[src/rtl/ccsds123_ctrl.sv]
// Input sequencer for the CCSDS-123 predictor: tracks BIP coordinates, tags each
// sample with context flags through a one-stage slice, and drains the pipe at end of image.
module ccsds123_ctrl #(
    parameter int D          = 16,
    parameter int NX         = 4,
    parameter int NY         = 4,
    parameter int NZ         = 16,
    parameter int PIPE_DEPTH = 8,
    localparam int XW = (NX > 1) ? $clog2(NX) : 1,
    localparam int YW = (NY > 1) ? $clog2(NY) : 1,
    localparam int ZW = (NZ > 1) ? $clog2(NZ) : 1,
    localparam int DW = $clog2(PIPE_DEPTH + 1)
) (
    input  logic          clk,
    input  logic          aresetn,
    input  logic [D-1:0]  s_axis_tdata,
    input  logic          s_axis_tvalid,
    output logic          s_axis_tready,
    output logic [D-1:0]  m_tdata,
    output logic          m_tvalid,
    input  logic          m_tready,
    output logic [ZW-1:0] m_z,
    output logic          m_first_line,
    output logic          m_first_in_line,
    output logic          m_last_in_line,
    output logic          m_first_band,
    output logic          m_last,
    output logic          busy,
    output logic          frame_done,
    output logic [1:0]    dbg_state
);

    // Handshake: a transfer happens on a rising edge where valid and ready are
    // both high; valid never waits on ready, and a raised valid holds its data.
    typedef enum logic [1:0] {RUN, HOLD, DRAIN, DONE} state_t;

    state_t        state, state_nxt;
    logic [DW-1:0] drain_cnt, drain_nxt;
    logic [XW-1:0] x;
    logic [YW-1:0] y;
    logic [ZW-1:0] z;
    logic          accept;
    logic          x_max, y_max, z_max;

    assign x_max  = (x == XW'(NX - 1));
    assign y_max  = (y == YW'(NY - 1));
    assign z_max  = (z == ZW'(NZ - 1));

    assign s_axis_tready = (state == RUN) && (!m_tvalid || m_tready);
    assign accept        = s_axis_tvalid && s_axis_tready;
    assign busy          = (state != RUN) || m_tvalid;
    assign frame_done    = (state == DONE);
    assign dbg_state     = state;

    // BIP order: z fastest, then x, then y; everything wraps to 0 on the last sample.
    always_ff @(posedge clk or negedge aresetn) begin
        if (!aresetn) begin
            x <= '0;
            y <= '0;
            z <= '0;
        end else if (accept) begin
            if (z_max) begin
                z <= '0;
                if (x_max) begin
                    x <= '0;
                    y <= y_max ? '0 : y + 1'b1;
                end else begin
                    x <= x + 1'b1;
                end
            end else begin
                z <= z + 1'b1;
            end
        end
    end

    always_ff @(posedge clk or negedge aresetn) begin
        if (!aresetn) begin
            m_tvalid        <= 1'b0;
            m_tdata         <= '0;
            m_z             <= '0;
            m_first_line    <= 1'b0;
            m_first_in_line <= 1'b0;
            m_last_in_line  <= 1'b0;
            m_first_band    <= 1'b0;
            m_last          <= 1'b0;
        end else if (accept) begin
            m_tvalid        <= 1'b1;
            m_tdata         <= s_axis_tdata;
            m_z             <= z;
            m_first_line    <= (y == '0);
            m_first_in_line <= (x == '0);
            m_last_in_line  <= x_max;
            m_first_band    <= (z == '0);
            m_last          <= x_max && y_max && z_max;
        end else if (m_tready) begin
            m_tvalid <= 1'b0;
        end
    end

    always_ff @(posedge clk or negedge aresetn) begin
        if (!aresetn) begin
            state     <= RUN;
            drain_cnt <= '0;
        end else begin
            state     <= state_nxt;
            drain_cnt <= drain_nxt;
        end
    end

    // Drain wait is purely time-based once the last sample has left the slice.
    always_comb begin
        state_nxt = state;
        drain_nxt = drain_cnt;
        case (state)
            RUN: begin
                if (accept && x_max && y_max && z_max)
                    state_nxt = HOLD;
            end
            HOLD: begin
                if (m_tvalid && m_tready) begin
                    state_nxt = DRAIN;
                    drain_nxt = '0;
                end
            end
            DRAIN: begin
                drain_nxt = drain_cnt + 1'b1;
                if (drain_cnt == DW'(PIPE_DEPTH - 1))
                    state_nxt = DONE;
            end
            DONE: begin
                state_nxt = RUN;
                drain_nxt = '0;
            end
            default: state_nxt = RUN;
        endcase
    end

endmodule
[config.mk]
export PLATFORM = asap7
export DESIGN_NAME = ccsds123_ctrl
export DESIGN_NICKNAME = d
export VERILOG_FILES = /design/src/rtl/ccsds123_ctrl.sv
export SDC_FILE = /design/constraint.sdc
export NUM_CORES = 1
export LEC_CHECK = 0
export BUFFER_PORTS_ARGS = -buffer_cell BUFx4_ASAP7_75t_R
export CAP_MARGIN = 40
export CORE_ASPECT_RATIO = 2
export CORE_MARGIN = 1
export CORE_UTILIZATION = 58
export CORNER = TC
export DETAILED_ROUTE_END_ITERATION = 12
export PLACE_DENSITY_LB_ADDON = 0.12
export SYNTH_ARGS = -nofsm -noshare
export SYNTH_HDL_FRONTEND = slang
export SYNTH_SLANG_ARGS = --single-unit
[constraint.sdc]
# times in ps, capacitances in fF
create_clock -name clk -period 530 [get_ports clk]
set_clock_uncertainty 15 [all_clocks]
set_input_delay 106 -clock clk [delete_from_list [all_inputs] [get_ports clk]]
set_output_delay 106 -clock clk [all_outputs]
set_load 5 [all_outputs]
==> run_results.csv, run 1 <==
group,metric,value,unit
sta,maxSlewHeadroom,66.3,%
cells_and_area,fin_area,35.6,sq um
global_routing,grt_overflow,0,
placement,detailed_place.area,35.1,sq um
cells_and_area,layout.cells.most_common_list,"50 x BUFx4, 40 x DFFASRHQNx1, 40 x TIEHIx1, 34 x INVx1, 24 x AO21x1",
placement,hpwl,362,um
synth,synthDistinctLibCells,30,
placement,portBuffers,50,
cells_and_area,drive_above_1_share,30.3,%
cells_and_area,layout_commonest_cell,"BUFx4",
critical_path,cp-end-kind,"output port",
detailed_routing,drt-initial-drc-count,51,
placement,gp_congestion,0.539,
critical_path,criticalPathCategory,"flop to output port",
synth,yosys.area.top_type,"DFFASRHQNx1",
synth,ys_seq_elements,40,
cts,cts_resized,0,
hold_path,hp-class,"flop to flop",
floorplanning,design.core.area,45.4,sq um
cells_and_area,n_antenna_cell,0,
global_routing,grt_pass1_wl,847,um
floorplanning,initial_core_util,60.1,%
sta,clock.fmax,2370,MHz
floorplanning,die_h,11.7,um
critical_path,rr_worst_depth,4,
sta,grt_setup_unrepaired,"false",
global_routing,grt_max_degree,41,
detailed_routing,viasPerCell,5.62,
sta,worst_pin_slew,108,ps
detailed_routing,drc_errors,0,
cts,tritoncts,"built",
synth,ys_warn_count,1,
critical_path,crit_required,409,ps
sta,min_period,421,ps
cts,clock_sinks,40,
detailed_routing,vias,1894,
global_routing,grt_pass1_vias,1820,
power,leakage,0.0238,uW
sta,report.final.slew_viol_count,0,
cts,cts_setup_buffers,0,
sta,period_share,79.5,%
critical_path,worstPathArrival,300,ps
detailed_routing,wl_per_cell,1.47,um
cts,clk_latency,55,ps
cts,cts_max_path_buffers,2,
detailed_routing,ant_nets,0,
sta,setup_viol,0,
cells_and_area,final_nets,286,
cells_and_area,syn2layout_area_growth,30.6,%
detailed_routing,routed_wl,497,um
floorplanning,row_count,35,
synth,synth_cells,179,
sta,tns,0,ps
floorplanning,io_pins,51,
cts,numCtsBuffers,5,
global_routing,track_usage,8.03,%
synth,synth.area.top_cells,"DFFASRHQNx1 56%, AO21x1 7.7%, AND3x1 6.1%, INVx1 5.4%, OA21x2 3.0%",
cts,cts-root-buf,"BUFx2",
synth,synth_area,27.3,sq um
critical_path,cp-start-kind,"flop",
power,peakVddDrop,4.15,mV
floorplanning,dieArea,80.1,sq um
power,power_density,9930,mW/mm^2
critical_path,crit_fanout,21,
cts,clk_pin_slew_worst_paths,40,ps
outcome,status,"completed",
cts,cts_hold_buf,0,
flow_run,max_cap_viol_count,0,
sta,hold_viol,0,
floorplanning,die_x,6.85,um
synth,postSynthAreaPerCell,0.152,sq um
hold_path,hold_depth,1,
cts,h-tree-depth,2,
detailed_routing,drt-pass1-iter-count,2,
synth,ys_seq_area_share,55.6,%
cells_and_area,utilization,78.5,%
synth,netlist.area_leader.share,55.6,%
-- cells by family (layout without fill, tap and decap cells) --
group                     Yosys count  count (layout)  share of synthesized area, %
and+or+nand+nor                    47              47                          16.1
AOI/OAI and AO/OA                  41              41                          14.6
xor gates and xnor gates            7               7                          4.17
buffers and inverters              43              92                          9.46
other                               1              40                         0.160
DFF                                40              40                          55.6
-- critical path, stage by stage, from the launching register on --
cell and delay, ps:
DFFASRHQNx1 102, OA211x2 90, BUFx4 51
-- layout make-up --
cell class	instances	area (sq um)
Clock buffer	5	0.365
Multi-Input combinational cell	95	9.51
Tap cell	70	2.04
Clock inverter	3	0.219
Sequential cell	40	15.2
Timing Repair Buffer	50	5.10
Inverter	34	1.49
Fill cell	224	9.78
Tie cell	40	1.75
-- sequential cells by signal, summed over array words and instances, names as in the netlist --
name,cells
drain_cnt,4
dbg_state,2
z,4
m_tvalid,1
m_tdata,16
m_z,4
x,2
m_first_in_line,1
m_last,1
m_first_band,1
m_first_line,1
m_last_in_line,1
y,2
-- synthesized netlist by cell type --
master / instances
AND2x2: 2
AOI21x1: 2
DFFASRHQNx1: 40
AO21x1: 24
OA21x2: 8
XNOR2x1: 1
XOR2x2: 4
AND3x2: 1
OR3x1: 6
OR2x2: 2
AND5x1: 2
BUFx6f: 3
OAI21x1: 4
BUFx2: 3
AND4x1: 1
XNOR2x2: 2
OR5x1: 1
OR4x1: 3
NAND2x1: 4
AO21x2: 1
BUFx3: 2
NOR2x1: 4
BUFx12f: 1
AND3x1: 19
TIEHIx1: 1
AOI22x1: 1
NAND2x2: 1
AND2x4: 1
OA211x2: 1
INVx1: 34
-- where the power goes --
part / internal [uW] / switching, uW
Combinational: 75.4 / 85.4
Sequential: 124 / 26.4
Clock: 12.0 / 30.2
-- path summary, 6_finish.rpt --
kind	to	slack, ps	startpoint
max	s_axis_tready	109	dbg_state[0]
min	m_last_in_line	40	m_last_in_line
max reg2reg	x[1]	167	dbg_state[0]
min reg2reg	m_last_in_line	40	m_last_in_line
max in group asynchronous	m_tdata[8]	422	aresetn
min in group asynchronous	m_tdata[12]	42	aresetn
-- stage by stage --
stage | hold WS [ps] | instances | power [uW] | worst slack (ps)
after floorplan | 39.8 | 218 | 270 | 220
after global placement | 41.7 | 329 | 313 | 155
after detailed placement | 42.2 | 329 | 315 | 153
after CTS | 39.4 | 337 | 355 | 109
after global routing | 41.4 | 337 | 365 | 97.4
final | 39.5 | 337 | 354 | 109
-- per-layer routing --
layer	vias to the layer above	track usage (%)	wire length (um)
M7	-	0	0
M4	29	3.03	40
M5	0	2.90	23
M1	710	-	-
M3	114	17.4	265
M2	1041	15.9	168
M6	0	0	0
Power figures use the tool's default switching activity.
==> run 2, diff against run 1 <==
ABC_AREA = 1   (was default)
CORE_UTILIZATION = 54   (was 58)
clock period = 390 ps   (was 530 ps; I/O delays follow)
==> run 2 against run 1 <==
  * Register-to-register slack worse by 82 ps
  * Worst setup slack worse by 55 ps
  * Global-route usage fell by 1.0 points
  * Clock power grew 47%
  * Sequential cell count unchanged
==> run_results.csv, run 2 <==
group,metric,value,unit
cells_and_area,fillers,259,
critical_path,regToRegEndpoint,"m_tdata[8]",
synth,ys_warn_count,1,
global_routing,track_usage,7.00,%
critical_path,r2r-start,"dbg_state[1]",
synth,synth_flop_cell,"DFFASRHQNx1",
cts,cts_setup_buffers,0,
detailed_routing,ant_nets,0,
sta,report.final.slew_viol_count,0,
critical_path,worstPathArrival,243,ps
floorplanning,design.core.area,51.2,sq um
synth,netlist.area_leader.share,52.6,%
floorplanning,dieArea,88.4,sq um
cells_and_area,layout_commonest_cell,"BUFx4",
critical_path,cp-start-kind,"flop",
detailed_routing,vias,1751,
cts,clk_pin_slew_worst_paths,32,ps
global_routing,grt_overflow,0,
global_routing,grt_pass1_wl,795,um
placement,hpwl,369,um
power,peakVddDrop,5.77,mV
critical_path,crit_required,297,ps
cts,numCtsBuffers,5,
critical_path,criticalPathCategory,"flop to output port",
cells_and_area,final_nets,302,
detailed_routing,drt-pass1-iter-count,2,
detailed_routing,viasPerCell,4.92,
cts,tritoncts,"built",
global_routing,grt_pass1_vias,1828,
critical_path,crit_fanout,6,
outcome,status,"completed",
cells_and_area,largest_reg_flops,16,
sta,tns,0,ps
floorplanning,initial_core_util,56.2,%
synth,yosys-top-cells-count,"40 x DFFASRHQNx1, 38 x INVx1, 32 x NOR2x1, 24 x AO21x1",
critical_path,cp-end-kind,"output port",
cts,cts-root-buf,"BUFx2",
hold_path,hp-class,"input port to async pin",
synth,synth_area,28.8,sq um
detailed_routing,routed_wl,459,um
flow_run,max_cap_viol_count,0,
sta,min_period,336,ps
placement,portBuffers,50,
sta,period_share,86.2,%
placement,gp_congestion,0.501,
critical_path,rr_worst_depth,5,
synth,synth_most_common_cell,"DFFASRHQNx1",
cells_and_area,syn2layout_area_growth,30.9,%
sta,clock.fmax,2970,MHz
critical_path,r2r_setup_slack,85,ps
synth,synth_cells,191,
cts,clk_latency,53,ps
sta,hold_viol,0,
sta,setup_viol,0,
detailed_routing,drt-initial-drc-count,45,
cts,h-tree-depth,2,
synth,synth.area.top_cells,"DFFASRHQNx1 53%, NOR2x1 9.7%, AO21x1 7.3%, INVx1 5.8%, OAI21x1 3.6%",
global_routing,grt_max_degree,41,
cells_and_area,n_antenna_cell,0,
cts,cts_max_path_buffers,2,
cells_and_area,drive_above_1_share,28.4,%
power,leakage,0.0245,uW
cells_and_area,top_register,"m_tdata",
sta,maxSlewHeadroom,71.4,%
synth,postSynthAreaPerCell,0.151,sq um
synth,ys_seq_area_share,52.6,%
synth,ys_seq_elements,40,
placement,placedCellCount,349,
cells_and_area,stdcell_count,356,
synth,synthDistinctLibCells,25,
cells_and_area,layout.cells.most_common_list,"50 x BUFx4, 40 x DFFASRHQNx1, 40 x TIEHIx1, 38 x INVx1, 32 x NOR2x1",
floorplanning,die_x,7.17,um
floorplanning,row_count,37,
detailed_routing,wl_per_cell,1.29,um
detailed_routing,route.m3.wl,244,um
detailed_routing,wl_m4,38,um
floorplanning,die_h,12.3,um
detailed_routing,m2Wirelength,140,um
sta,grt_setup_unrepaired,"false",
floorplanning,io_pins,51,
cts,cts_hold_buf,0,
power,finalPower,533,uW
detailed_routing,drc_errors,0,
cts,cts_resized,0,
sta,worst_pin_slew,91.5,ps
synth,yosys.area.top_type,"DFFASRHQNx1",
cts,clock_sinks,40,
power,power_density,14100,mW/mm^2
synth,async_flop_share,100,%
## run 2: routing by layer
metal  global-route usage [%]  part of all wire [%]  up-vias
M4                       2.68                   8.3       35
M2                       13.1                    31      923
M3                       14.9                    53       80
M5                       3.59                   7.6        0
M7                          0                     0        -
M6                          0                     0        0
M1                          -                     -      713
## run 2: final cells by class
type                            count  area, sq um  area share [%]
Sequential cell                    40         15.2            40.2
Multi-Input combinational cell    105         11.1            29.3
Timing Repair Buffer               52         5.28            14.0
Tap cell                           74         2.16            5.72
Tie cell                           40         1.75            4.64
Inverter                           38         1.66            4.41
Clock buffer                        7        0.642            1.70
## run 2: through the flow
stage          worst slack [ps]  utilization [%]  instance area (sq um)  hold WS, ps
6_report                   53.8             73.6                   37.7         21.4
5_1_grt                    43.0             73.6                   37.7         17.9
4_1_cts                    51.4             73.6                   37.7         21.5
3_5_place_dp               75.1             72.3                   37.1         42.0
3_3_place_gp               75.2             72.3                   37.1         41.8
2_1_floorplan               137                -                   30.5         39.6
## run 2: logic make-up after synthesis
family | after synthesis | synth area share, %
buf+inv | 45 | 8.85
other cells | 1 | 0.152
flops | 40 | 52.6
xor+xnor | 7 | 3.95
simple gates | 58 | 20.7
compound gates | 40 | 13.7
## run 2: worst max-delay path by stage
stage                               end  slack (ps)    startpoint
after floorplan                    busy         137  dbg_state[0]
after global placement           m_last          75      m_tready
after detailed placement         m_last          75      m_tready
after CTS                 s_axis_tready          51  dbg_state[1]
after global routing      s_axis_tready          43  dbg_state[1]
final                     s_axis_tready          54  dbg_state[1]
## run 2: power by group
part | switching [uW] | internal (uW) | total, uW
sequential | 41.6 | 166 | 207
clock | 35.7 | 26.3 | 62.0
combinational | 144 | 120 | 264
total | 221 | 312 | 533
## run 2: critical path, cell delays in order, from the launching register on
cell and delay (ps):
DFFASRHQNx1 93, NAND2x2 33, NOR2x2 25, BUFx4 38
